`src/rtl/qaccum_if.sv`:
```
// dti_s_if: simple valid/ready stream interface.
//   data   - payload, width W
//   dvalid - producer has a beat on data
//   dready - consumer accepts the beat this cycle
//   eot    - end-of-transaction marker (unused by some links)
interface dti_s_if #(
  parameter int W = 8
) ();
  logic [W-1:0] data;
  logic         dvalid;
  logic         dready;
  logic         eot;

  modport producer (output data, output dvalid, output eot, input dready);
  modport consumer (input data, input dvalid, input eot, output dready);
endinterface

```
`src/rtl/qaccum.sv`:
```
// qaccum: accumulates the elements of each din transaction and emits one
// {count, sum} result per transaction when the eot beat is accepted.
//   clk  - clock, rising edge
//   rst  - synchronous active-high reset
//   din  - consumer; data = {eot, element[W_DATA-1:0]}
//   dout - producer; data = {cnt[W_CNT-1:0], sum[W_SUM-1:0]}, eot tied 0
module qaccum #(
  parameter int W_DATA = 16,
  parameter int W_SUM  = 32,
  parameter int W_CNT  = 16,
  parameter bit SIGNED = 1'b0
) (
  input  logic       clk,
  input  logic       rst,
  dti_s_if.consumer  din,
  dti_s_if.producer  dout
);

  localparam int W_OUT = W_CNT + W_SUM;

  if ($bits(din.data) != W_DATA + 1) begin : g_din_chk
    $fatal(1, "qaccum: din.data width does not match W_DATA+1");
  end
  if ($bits(dout.data) != W_OUT) begin : g_dout_chk
    $fatal(1, "qaccum: dout.data width does not match W_CNT+W_SUM");
  end

  logic [W_SUM-1:0]  acc;
  logic [W_CNT-1:0]  cnt;
  logic              out_valid;
  logic [W_OUT-1:0]  out_reg;

  logic              eot;
  logic [W_DATA-1:0] elem;
  logic [W_SUM-1:0]  elem_ext;
  logic [W_SUM-1:0]  acc_next;
  logic [W_CNT-1:0]  cnt_next;
  logic              din_hs;
  logic              dout_hs;
  logic              unused_din_eot;

  assign eot  = din.data[W_DATA];
  assign elem = din.data[W_DATA-1:0];

  // The eot marker travels inside din.data; the side-band eot is ignored.
  assign unused_din_eot = din.eot;

  if (W_SUM == W_DATA) begin : g_ext_none
    assign elem_ext = elem;
  end else if (SIGNED) begin : g_ext_sign
    assign elem_ext = {{(W_SUM-W_DATA){elem[W_DATA-1]}}, elem};
  end else begin : g_ext_zero
    assign elem_ext = {{(W_SUM-W_DATA){1'b0}}, elem};
  end

  assign acc_next = acc + elem_ext;
  assign cnt_next = cnt + W_CNT'(1);

  // Only an eot beat needs the output slot, so only it can be stalled.
  assign din.dready = !eot || !out_valid || dout.dready;
  assign din_hs     = din.dvalid && din.dready;
  assign dout_hs    = out_valid && dout.dready;

  assign dout.dvalid = out_valid;
  assign dout.data   = out_reg;
  assign dout.eot    = 1'b0;

  always_ff @(posedge clk) begin
    if (rst) begin
      acc       <= '0;
      cnt       <= '0;
      out_valid <= 1'b0;
      out_reg   <= '0;
    end else if (din_hs && !eot) begin
      acc <= acc_next;
      cnt <= cnt_next;
      if (dout_hs) begin
        out_valid <= 1'b0;
      end
    end else if (din_hs && eot) begin
      // A same-cycle dout handshake frees the slot, so the new result
      // overwrites it with no bubble.
      out_reg   <= {cnt_next, acc_next};
      out_valid <= 1'b1;
      acc       <= '0;
      cnt       <= '0;
    end else if (dout_hs) begin
      out_valid <= 1'b0;
    end
  end

endmodule

```
`src/flat_wrapper.sv`:
```
// flat-port wrapper written by rule: the top's interface ports become plain ports
module qaccum_flat 
#(
  parameter int W_DATA = 16,
  parameter int W_SUM  = 32,
  parameter int W_CNT  = 16,
  parameter bit SIGNED = 1'b0
)
  (clk, rst, din_data, din_dvalid, din_eot, din_dready, dout_data, dout_dvalid, dout_eot, dout_dready);
  dti_s_if #(.W(17)) din_i ();
  dti_s_if #(.W(48)) dout_i ();
  input  logic clk;
  input  logic rst;
  input wire logic [$bits(din_i.data)-1:0] din_data;
  input wire logic [$bits(din_i.dvalid)-1:0] din_dvalid;
  input wire logic [$bits(din_i.eot)-1:0] din_eot;
  output wire logic [$bits(din_i.dready)-1:0] din_dready;
  output wire logic [$bits(dout_i.data)-1:0] dout_data;
  output wire logic [$bits(dout_i.dvalid)-1:0] dout_dvalid;
  output wire logic [$bits(dout_i.eot)-1:0] dout_eot;
  input wire logic [$bits(dout_i.dready)-1:0] dout_dready;
  assign din_i.data = din_data;
  assign din_i.dvalid = din_dvalid;
  assign din_i.eot = din_eot;
  assign din_dready = din_i.dready;
  assign dout_data = dout_i.data;
  assign dout_dvalid = dout_i.dvalid;
  assign dout_eot = dout_i.eot;
  assign dout_i.dready = dout_dready;
  qaccum #(.W_DATA(W_DATA), .W_SUM(W_SUM), .W_CNT(W_CNT), .SIGNED(SIGNED)) u_core (.clk(clk), .rst(rst), .din(din_i), .dout(dout_i));
endmodule
```
`config.mk`:
```
export PLATFORM = asap7
export DESIGN_NAME = qaccum_flat
export DESIGN_NICKNAME = d
export VERILOG_FILES = /design/src/rtl/qaccum_if.sv /design/src/rtl/qaccum.sv /design/src/flat_wrapper.sv
export SDC_FILE = /design/constraint.sdc
export NUM_CORES = 1
export LEC_CHECK = 0
export BUFFER_PORTS_ARGS = -buffer_cell BUFx2_ASAP7_75t_R
export CAP_MARGIN = 0
export CORE_AREA = 1 1 21 16.2
export CORNER = TC
export CTS_CLUSTER_DIAMETER = 30
export DETAILED_ROUTE_END_ITERATION = 8
export DIE_AREA = 0 0 22 17.2
export SYNTH_ARGS = -nofsm -noshare
export SYNTH_HDL_FRONTEND = slang
export SYNTH_SLANG_ARGS = --single-unit
```
`constraint.sdc`:
```
# times in ps, capacitances in fF
create_clock -name clk -period 1130 [get_ports clk]
set_input_delay 226 -clock clk [delete_from_list [all_inputs] [get_ports clk]]
set_output_delay 226 -clock clk [all_outputs]
set_load 3 [all_outputs]
```
# After elaboration in Yosys (flattened, before gate mapping)
# Index checks and enable logic that the tools add are counted.
dict set report word_totals {
  output_inout_bits 51
  word_cells 24
  reg_bits 97
  input_bits 22
}
dict set report op_classes {
  bitwise 1
  reduce_logical 10
  mux 7
  addsub 2
}
# op n
set op_table {}
lappend op_table {{32-bit 2-to-1 mux} 2}
lappend op_table {{32-bit by 16-bit adder with 32-bit output} 1}
lappend op_table {{16-bit 2-to-1 mux} 2}
lappend op_table {{16-bit by 1-bit adder with 16-bit output, second input constant} 1}
lappend op_table {{1-bit logical AND} 4}
lappend op_table {{1-bit 2-to-1 mux} 3}
lappend op_table {{1-bit logical NOT} 2}
lappend op_table {{1-bit logical OR} 2}
lappend op_table {{2-bit AND reduction} 1}
lappend op_table {{2-bit nonzero test} 1}
lappend op_table {{1-bit inverter} 1}

# Logic depth before layout (Yosys ltp)
# Gate-level depths: netlist of run 1.
dict set report logic_depth {
  depth_word 7
  ltp_mapped 12
  mapped_depth_nobuf 11
}

# Least setup slack after synthesis of run 1
# OpenSTA, ideal clock, no wires.
dict set report synth_path {
  path_kind {input port to flip-flop}
  start {input port din_data[0]}
  end {register u_core.out_reg[18] (netlist: u_core.dout.data[18])}
  arrival_ps 530.3
  stages 12
  setup_ps 20.8
  path_slack_ps 578.9
  path_buffers 1
  required_ps 1109.2
  cell_sequence {INVx1 > NOR2x1 > FAx1 > INVx1 > MAJx2 > MAJx2 > AOI22x1 > OAI21x1 > AOI21x1 > BUFx2 > XNOR2x2 > AOI21x1}
}
dict set report synth_via {
  elab_chain_len 1
}
# element line_no
set synth_lines {}
lappend synth_lines {{start: declaration} flat_wrapper.sv:14} ;# input wire logic [$bits(din_i.data)-1:0] din_data;
lappend synth_lines {{32-bit by 16-bit adder with 32-bit output} qaccum.sv:56} ;# assign acc_next = acc + elem_ext;
lappend synth_lines {{end signal: assignment} qaccum.sv:83} ;# out_reg <= {cnt_next, acc_next};
lappend synth_lines {{end: declaration} qaccum.sv:31} ;# logic [W_OUT-1:0] out_reg;
# No other way between the ends.
# A chain may end at the register's enable or synchronous reset.

# Final worst setup path of run 1
dict set report layout_path {
  start {input port dout_dready}
  end {output port din_dready}
}
dict set report layout_via {
  elab_chain_len 1
}
# element line_no
set layout_lines {}
lappend layout_lines {{start: declaration} flat_wrapper.sv:21} ;# input wire logic [$bits(dout_i.dready)-1:0] dout_dready;
lappend layout_lines {{1-bit logical OR} qaccum.sv:60} ;# assign din.dready = !eot || !out_valid || dout.dready;
lappend layout_lines {{end: declaration} flat_wrapper.sv:17} ;# output wire logic [$bits(din_i.dready)-1:0] din_dready;
# No other way between the ends.

==> results.yml, run 1 <==
clock_tree:
  total_cts_buffers: 9
  root_buffer_cell: "BUFx4"
  setup_fix_bufs_post_cts: 0
  cts_buffer_depth: 2
  post_cts_resized: 0
  clkTransAtPathRegs_ps: 28
  clkLatencyLatePin_ps: 67
  clock_tree_from_tritoncts: "built"
  clock-sinks: 97
  cts-hold-fix-buffers: 0
  cts.htree.levels: 3
cells_and_area:
  share_of_the_core_filled_with_cells: 0.318
  layout-drive-gt1-share: 0.353
  layout_commonest_cell: "INVx1"
  syn_to_final_growth_pct: 8.26
  layout_common_cells: "INVx1, DFFHQNx1, BUFx2, NOR2x1, AND3x1"
  nFillCells: 1450
  diodes: 0
  finish.net_count: 797
timing:
  grt_setup_unrepaired: "false"
  final.setup.tns_ps: 0
  maxSlewViolCount: 0
  final-hold-violation-count: 0
  clock-skew-final_ps: 5.02
  setup_viol: 0
  final.hold.worst_slack_ps: 60.3
  final.min_clock_period_ps: 544
  maxSlewHeadroom: 0.478
  worst_slew_pin_slew_ps: 167
  timing.final.crit_share: 0.481
  max_clock_freq_mhz: 1840
global_routing:
  gr-total-overflow: 0
  maximum_number_of_pins_on_one_net_before_global_route_repair: 39
  track_usage: 0.0620
  grt_first_pass_wirelength_mm: 3.01
  first_global_vias: 5666
placed_design:
  numPortBuffers: 70
  gp_congestion: 0.558
  detailedPlacementHpwl_mm: 1.40
drt:
  aggregate_routed_wire_length_mm: 1.97
  postRouteAntennaNets: 0
  drtPass1Iterations: 4
  m4_length_um: 182
  m3RoutedLength_um: 799
  vias: 6567
  drt-m2-wl_um: 935
  top_layer_used: "M5"
  average_detailed_routed_wire_length_per_instance_um: 2.21
  drcViolationCount: 0
  avgViaCountPerCell: 7.38
  detailedRoute.firstIterationViolations: 140
critical_path:
  timing.critical_path.from_type: "input port"
  worstPathMaxFanout: 5
  timing.critical_path.mode_cell: "BUFx2"
  criticalPathCategory: "input port to output pin"
  worst_flop_to_flop_path_startpoint: "u_core.cnt[0]"
  ff2ff_path_depth: 8
  critical_path_required_ps: 904
  reg2reg_setup_slack_ps: 682
  crit_slowest_cell: "BUFx2"
  worst-endpoint-arrival_ps: 318
  crit_end_category: "output pin"
  timing.critical_path.cells: "BUFx2 -> NOR2x1 -> NAND2x1 -> BUFx2"
  max_stage_delay_ps: 34
  reg2reg_end: "u_core.dout.data[47]"
yosys:
  yosysWarningCount: 1
  syn-instance-count: 727
  syn-num-nets: 750
  synth_seq_area_share: 0.320
  ys_ff_latch: 97
  mappedNetlistArea_um2: 88.4
  synthDistinctLibCells: 42
  average_footprint_of_a_synthesized_cell_um2: 0.122
  yosys_most_used_dff: "DFFHQNx1"
  synth_async_sr_flop_share: 0
floorplanning:
  core-area_um2: 301
  dieArea_um2: 378
  die_y_extent_um: 17.2
  chipWidth_um: 22
  num_rows: 56
  ios: 73
  floorplan.initialDensity: 0.293
hold_path:
  hold_path_startpoint: "u_core.acc[13]"
  holdPathEnd: "u_core.acc[13]"
  min_delay_path_depth: 1
  min_path_type: "flop to flop"
flow_run:
  cap_violations: 0
power:
  power.density_cell_area_nw_per_um2: 2320
  peak_supply_drop_uv: 575
  p_leak_nw: 84.8
run_status:
  status: "finished, final reports clean"
-- Yosys cell counts (all sizes together) (2+ instances only) --
cell type / count / area, µm²
AOI21: 20 / 2.33
AOI211: 4 / 0.700
OA31: 2 / 0.437
AO22: 8 / 1.05
OAI21: 8 / 0.933
AO32: 11 / 1.28
AND4: 2 / 0.204
NAND2: 39 / 3.41
AND5: 2 / 0.233
OR4: 7 / 0.714
INV: 101 / 4.42
NOR2: 48 / 4.20
AO221: 18 / 2.62
AOI22: 3 / 0.437
AND3: 46 / 4.02
XOR2: 10 / 1.60
OA21: 27 / 2.76
AND2: 46 / 4.08
NAND3: 5 / 0.802
OR2: 20 / 1.84
BUF: 40 / 3.03
MAJ: 5 / 0.656
OA211: 38 / 4.43
XNOR2: 31 / 4.99
OR5: 4 / 0.467
OR3: 34 / 2.97
DFFHQN: 97 / 28.3
AO21: 35 / 3.06
OAI22: 8 / 1.17
-- through the flow --
stage	cell area, µm²	std cells	power (mW)	setup WS (ps)
5_1_grt	95.7	890	0.230	582
2_1_floorplan	88.4	727	0.164	579
6_report	95.7	890	0.222	586
3_5_place_dp	94.3	875	0.173	525
3_3_place_gp	94.3	875	0.173	525
4_1_cts	95.7	890	0.224	586
-- worst max-delay path by stage --
stage,depth (start not counted),slack (ps),from,endpoint
2_1_floorplan,12,579,din_data[0],u_core.dout.data[18]
3_3_place_gp,12,525,din_data[0],u_core.acc[28]
3_5_place_dp,12,525,din_data[0],u_core.acc[28]
4_1_cts,4,586,dout_dready,din_dready
5_1_grt,4,582,dout_dready,din_dready
6_report,4,586,dout_dready,din_dready
-- metal layers --
metal | global-route usage | vias up
M2 | 0.168 | 3596
M5 | 0.0147 | 0
M1 | - | 2577
M7 | 0 | -
M6 | 0 | 0
M3 | 0.100 | 347
M4 | 0.0243 | 47
-- flip-flops by register name, indices dropped and copies added, names as in the netlist --
register,cells
u_core.dout.data,48
u_core.cnt,16
u_core.acc,32
u_core.dout.dvalid,1
-- layout make-up --
cell class | count | area (µm²) | area share
timing repair buffer | 76 | 5.63 | 0.0588
clock inverter | 2 | 0.175 | 0.00183
sequential | 97 | 28.3 | 0.296
tap | 112 | 3.27 | 0.0341
clock buffer | 13 | 1.25 | 0.0131
inverter | 101 | 4.43 | 0.0463
multi-input combinational | 488 | 52.6 | 0.550
tie | 1 | 0.0437 | 0.000457
-- worst max-delay path, delay by kind of cell --
family | cells | cell delay, ps
simple gates | 2 | 41
buf+inv | 2 | 48
-- cell families (layout without fill, tap and decap cells) --
| kind of cell | after synthesis | in the layout | share of synthesized area |
|---|---|---|---|
| other cells | 1 | 1 | 0.000495 |
| simple gates | 254 | 254 | 0.261 |
| buf+inv | 141 | 192 | 0.0843 |
| fa+ha+maj | 6 | 6 | 0.00973 |
| compound gates | 187 | 187 | 0.250 |
| flops | 97 | 97 | 0.320 |
| xor+xnor | 41 | 41 | 0.0746 |
-- where the power goes --
part           total, mW  internal (mW)  leakage (nW)  switching (mW)
Clock             0.0537         0.0196          1.62          0.0342
Combinational     0.0580         0.0272          61.7          0.0307
Sequential         0.111          0.107          21.5         0.00356
Total              0.222          0.154          84.8          0.0684
(Power assumes the default switching activity.)
==> inputs of run 2 (changes only) <==
--- a/config.mk
+++ b/config.mk
@@ -5,13 +5,14 @@
 export SDC_FILE = /design/constraint.sdc
 export NUM_CORES = 1
 export LEC_CHECK = 0
+export ABC_AREA = 1
 export BUFFER_PORTS_ARGS = -buffer_cell BUFx2_ASAP7_75t_R
 export CAP_MARGIN = 0
-export CORE_AREA = 1 1 21 16.2
+export CORE_AREA = 1 1 22.1 17.1
 export CORNER = TC
 export CTS_CLUSTER_DIAMETER = 30
 export DETAILED_ROUTE_END_ITERATION = 8
-export DIE_AREA = 0 0 22 17.2
+export DIE_AREA = 0 0 23.1 18.1
 export SYNTH_ARGS = -nofsm -noshare
 export SYNTH_HDL_FRONTEND = slang
 export SYNTH_SLANG_ARGS = --single-unit
==> constraint.sdc (replaced) <==
# times in ps, capacitances in fF
create_clock -name clk -period 490 [get_ports clk]
set_input_delay 98 -clock clk [delete_from_list [all_inputs] [get_ports clk]]
set_output_delay 98 -clock clk [all_outputs]
set_load 3 [all_outputs]
==> run 2 against run 1 <==
Total power up 150%. Combinational power up 110%. Setup slack worse by 460 ps. Clock skew up 1.3 ps. First-iteration DRC count down 41%. Critical path type is now flop to flop. Global-route usage up 0.11 points. Critical path depth up 3. Synthesized cell count up 16%. Cell area up 13%. Utilization up 0.58 points. Area after synthesis up 12%. Clock power rose to 3.3 times the previous value.
==> results.yml, run 2 <==
run_status:
  status: "finished, final reports clean"
cells_and_area:
  nFillCells: 1675
  diodes: 0
  syn_to_final_growth_pct: 9.94
  finish.net_count: 927
  final_area_um2: 109
  layout_common_cells: "INVx1, AOI21x1, DFFHQNx1, NOR2x1, NAND2x1"
  share_of_the_core_filled_with_cells: 0.323
  register_area_um2: 28.3
  layout-drive-gt1-share: 0.275
  multiInputGateArea_um2: 61.3
  number_of_flip_flops_in_the_largest_register: 48
  layout_commonest_cell: "INVx1"
drt:
  vias: 6824
  aggregate_routed_wire_length_mm: 2.12
  detailedRoute.firstIterationViolations: 83
  average_detailed_routed_wire_length_per_instance_um: 2.07
  avgViaCountPerCell: 6.64
  drcViolationCount: 0
  drtPass1Iterations: 4
  postRouteAntennaNets: 0
power:
  peak_supply_drop_uv: 2660
  power.density_cell_area_nw_per_um2: 5080
  p_leak_nw: 94.2
placed_design:
  place_area_um2: 106
  detailedPlace.worstSlack_ps: 86.1
  detailedPlacementHpwl_mm: 1.64
  gp_congestion: 0.550
  numPortBuffers: 70
critical_path:
  criticalPathCategory: "flop to flop"
  worst-endpoint-arrival_ps: 416
  crit_end_category: "flop"
  worstPathMaxFanout: 49
  crit_slowest_cell: "BUFx3"
  max_stage_delay_ps: 82
  critical_path_required_ps: 547
  timing.critical_path.from_type: "flop"
  timing.critical_path.cells: "NOR2x1 -> AND2x2 -> NOR2x2 -> AND2x2 -> BUFx3 -> OA21x2 -> OA21x2"
floorplanning:
  num_rows: 59
  core-area_um2: 335
  floorplan.initialDensity: 0.294
  chipWidth_um: 23.1
  ios: 73
  die_y_extent_um: 18.1
  dieArea_um2: 418
clock_tree:
  post_cts_resized: 0
  clock_tree_from_tritoncts: "built"
  cts_buffer_depth: 2
  total_cts_buffers: 9
  cts-hold-fix-buffers: 0
  cts.htree.levels: 3
  root_buffer_cell: "BUFx4"
  clock-sinks: 97
  clkTransAtPathRegs_ps: 33
  clkLatencyLatePin_ps: 71
  setup_fix_bufs_post_cts: 0
hold_path:
  min_path_type: "input port to flop"
timing:
  grt_setup_unrepaired: "false"
  worst_slew_pin_slew_ps: 186
  setup_viol: 0
  postLayoutSetupSlackWorst_ps: 131
  maxSlewViolCount: 0
  timing.final.crit_share: 0.732
  final.setup.tns_ps: 0
  max_clock_freq_mhz: 2790
  final.min_clock_period_ps: 359
  final-hold-violation-count: 0
  maxSlewHeadroom: 0.420
  clock-skew-final_ps: 6.33
yosys:
  synthDistinctLibCells: 34
  yosys_most_used_dff: "DFFHQNx1"
  ys_ff_latch: 97
  synth_commonest_cells: "INVx1, AOI21x1, DFFHQNx1"
  synth_async_sr_flop_share: 0
  yosysWarningCount: 1
  yosysTopAreaCellShare: 0.287
  syn-num-nets: 869
  mappedNetlistArea_um2: 98.7
  post-synth-top-area-cell: "DFFHQNx1"
  post-synth-top-count-cell: "INVx1"
  synth.top_cells.by_area: "DFFHQNx1, AOI21x1, NOR2x1"
  syn-instance-count: 846
  synth_seq_area_share: 0.287
  average_footprint_of_a_synthesized_cell_um2: 0.117
global_routing:
  grt_first_pass_wirelength_mm: 3.31
  first_global_vias: 6307
  track_usage: 0.0631
  gr-total-overflow: 0
  maximum_number_of_pins_on_one_net_before_global_route_repair: 56
flow_run:
  cap_violations: 0
## run 2: changes by cell type after synthesis, sizes merged, moves of 25 or more
cell   delta
XOR2     +27
OA211    -37
AND3     -34
NOR2     +51
OAI21    +40
AOI21    +85
NAND2    +39
OR3      -25
INV      +49
## run 2: routing by layer
metal / vias to the layer above / track usage / wire [µm]
M1: 2789 / - / -
M2: 3731 / 0.161 / 1010
M3: 251 / 0.110 / 891
M4: 53 / 0.0246 / 163
M5: 0 / 0.0154 / 59
M6: 0 / 0 / 0
M7: - / 0 / 0
## run 2: critical path: cells and delay by family, from the launching register on
kind	cells	cell delay, ps
and+or+nand+nor	4	112
buffers and inverters	1	82
AOI/OAI and AO/OA	2	71
DFF	1	68
## run 2: final timing paths
kind                              from              endpoint  slack [ps]  cells past startpoint
setup / recovery    u_core.dout.dvalid  u_core.dout.data[42]         131                      7
hold / removal             dout_dready    u_core.dout.dvalid          56                      3
setup reg to reg    u_core.dout.dvalid  u_core.dout.data[42]         131                      7
hold reg to reg   u_core.dout.data[28]  u_core.dout.data[28]          65                      2
## run 2: kinds of logic after synthesis
family,count (synthesis),synth area share
xor+xnor,51,0.0830
buf+inv,182,0.0922
other cells,1,0.000443
simple gates,262,0.256
compound gates,251,0.279
fa+ha+maj,2,0.00340
flops,97,0.287
## run 2: final cells by class
| cell class | instances | share of cell area |
|---|---|---|
| clock inverter | 5 | 0.00914 |
| tap | 118 | 0.0317 |
| sequential | 97 | 0.261 |
| clock buffer | 11 | 0.0165 |
| multi-input combinational | 566 | 0.565 |
| timing repair buffer | 79 | 0.0559 |
| inverter | 150 | 0.0610 |
| tie | 1 | 0.000403 |
## run 2: where the power goes
part           switching, mW  internal, mW  total (mW)  leakage (nW)
Combinational         0.0731        0.0493       0.123          69.4
Clock                 0.0946        0.0814       0.176          3.23
Sequential           0.00662         0.246       0.252          21.6
## run 2: metrics by stage
stage	instances	total power, mW	hold slack (ps)
detailed placement	1011	0.386	66.1
finish	1027	0.551	55.6
global placement	1011	0.386	66.6
CTS	1027	0.556	52.0
global route	1027	0.568	52.1
floorplan	846	0.362	64.4
==> inputs of run 3 (changes only) <==
==> constraint.sdc (replaced) <==
# times in ps, capacitances in fF
create_clock -name clk -period 320 [get_ports clk]
set_input_delay 64 -clock clk [delete_from_list [all_inputs] [get_ports clk]]
set_output_delay 64 -clock clk [all_outputs]
set_load 3 [all_outputs]
==> run 3 against run 2 <==
Sequential power increased by 53%. Maximum frequency increased by 15%. Via count increased by 4.5%. Die area unchanged. Clock skew increased by 1.1 ps. Sequential share of layout area decreased by 1.0 points. Count of clock-buffer cells in the layout decreased by 1.
==> results.yml, run 3 (synthesized netlist as in run 2, its figures left out) <==
hold_path:
  min_path_type: "input port to flop"
drt:
  average_detailed_routed_wire_length_per_instance_um: 1.99
  postRouteAntennaNets: 0
  aggregate_routed_wire_length_mm: 2.14
  drtPass1Iterations: 3
  drcViolationCount: 0
  detailedRoute.firstIterationViolations: 94
  vias: 7134
  avgViaCountPerCell: 6.62
timing:
  clock-skew-final_ps: 7.46
  timing.final.crit_share: 0.977
  maxSlewHeadroom: 0.651
  postLayoutSetupSlackWorst_ps: 7.36
  grt_setup_unrepaired: "true"
  max_clock_freq_mhz: 3200
  worst_slew_pin_slew_ps: 112
  setup_viol: 0
  final.min_clock_period_ps: 313
  final-hold-violation-count: 0
  final.hold.worst_slack_ps: 21.1
  maxSlewViolCount: 0
clock_tree:
  clkLatencyLatePin_ps: 72
  clock-sinks: 97
  clkTransAtPathRegs_ps: 34
  cts.htree.levels: 3
  root_buffer_cell: "BUFx4"
  cts-hold-fix-buffers: 0
  total_cts_buffers: 9
  clock_tree_from_tritoncts: "built"
  cts_buffer_depth: 2
power:
  power.density_cell_area_nw_per_um2: 7430
  peak_supply_drop_uv: 1970
  p_leak_nw: 102
floorplanning:
  num_rows: 59
  ios: 73
  floorplan.initialDensity: 0.294
  chipWidth_um: 23.1
  core-area_um2: 335
  dieArea_um2: 418
  die_y_extent_um: 18.1
cells_and_area:
  layout-drive-gt1-share: 0.319
  syn_to_final_growth_pct: 14.5
  layout_common_cells: "INVx1, AOI21x1, DFFHQNx1, NOR2x1, NAND2x1"
  layout_commonest_cell: "INVx1"
  finish.net_count: 977
  number_of_flip_flops_in_the_largest_register: 48
  diodes: 0
  stdcell_count: 1077
run_status:
  status: "finished, final reports clean"
placed_design:
  dp.cells: 1059
  gp_congestion: 0.562
  detailedPlacementHpwl_mm: 1.70
  detailedPlace.worstSlack_ps: -22.2
  numPortBuffers: 70
global_routing:
  grt_first_pass_wirelength_mm: 3.33
  gr-total-overflow: 0
  track_usage: 0.0634
  maximum_number_of_pins_on_one_net_before_global_route_repair: 50
  first_global_vias: 6401
critical_path:
  worst-endpoint-arrival_ps: 367
  timing.critical_path.from_type: "flop"
  critical_path_required_ps: 374
  worstPathMaxFanout: 3
  crit_end_category: "flop"
  criticalPathCategory: "flop to flop"
flow_run:
  cap_violations: 0
## run 3: cell count changes in the layout (fill, tap and decap cells not counted), moves of 4 or more
cell,change
BUFx3,+45
BUFx6f,+4
INVx1,-5
INVx2,+5
## run 3: area by class of cell
type,count,area (µm²)
clock buffer,10,1.36
clock inverter,6,1.14
fill,1639,222
inverter,150,6.69
multi-input combinational,566,61.3
sequential,97,28.3
tap,118,3.44
tie,1,0.0437
timing repair buffer,129,10.8
## run 3: metrics by stage
step	utilization	total power, mW	setup TNS, ps	cell area [µm²]
after global routing	0.337	0.867	-1.42	113
after floorplan	-	0.554	0	98.7
after detailed placement	0.329	0.609	-343	110
final	0.337	0.840	0	113
after CTS	0.336	0.847	0	113
after global placement	0.329	0.608	-340	110
## run 3: what timing repair did
| action | in CTS | in global routing |
|---|---|---|
| endpoints found under the setup margin | 0 | 7 |
| gates resized for setup | 0 | 6 |
| setup buffers | 0 | 2 |
## run 3: power breakdown
part | leakage, nW | switching (mW) | total (mW) | internal, mW
Combinational | 78.0 | 0.117 | 0.207 | 0.0900
Clock | 2.79 | 0.150 | 0.248 | 0.0976
Sequential | 21.6 | 0.00924 | 0.385 | 0.376
## run 3: metal layers
metal / routed length, µm / global-route usage / vias to the layer above / share of wire
M1: - / - / 2888 / -
M2: 990 / 0.167 / 3879 / 0.46
M3: 894 / 0.108 / 316 / 0.42
M4: 188 / 0.0197 / 51 / 0.088
M5: 72 / 0.0175 / 0 / 0.034
M6: 0 / 0 / 0 / 0
M7: 0 / 0 / - / 0
## run 3: path summary, 6_finish.rpt
| check | depth (start not counted) | from | end | slack [ps] |
|---|---|---|---|---|
| max | 12 | u_core.acc[6] | u_core.dout.data[30] | 7 |
| min | 3 | dout_dready | u_core.dout.dvalid | 21 |
| min reg2reg | 2 | u_core.dout.data[7] | u_core.dout.data[7] | 65 |
| max reg2reg | 12 | u_core.acc[6] | u_core.dout.data[30] | 7 |
## run 3: critical path: stages, from the launching register on
cell and delay, ps:
DFFHQNx1 70, BUFx3 28, XNOR2x2 31, NAND2x1 12, NOR2x1 17, AND2x2 25
NAND2x2 10, BUFx3 23, INVx1 15, OAI21x1 12, AOI21x1 19, NOR2x1 18
AOI21x1 13
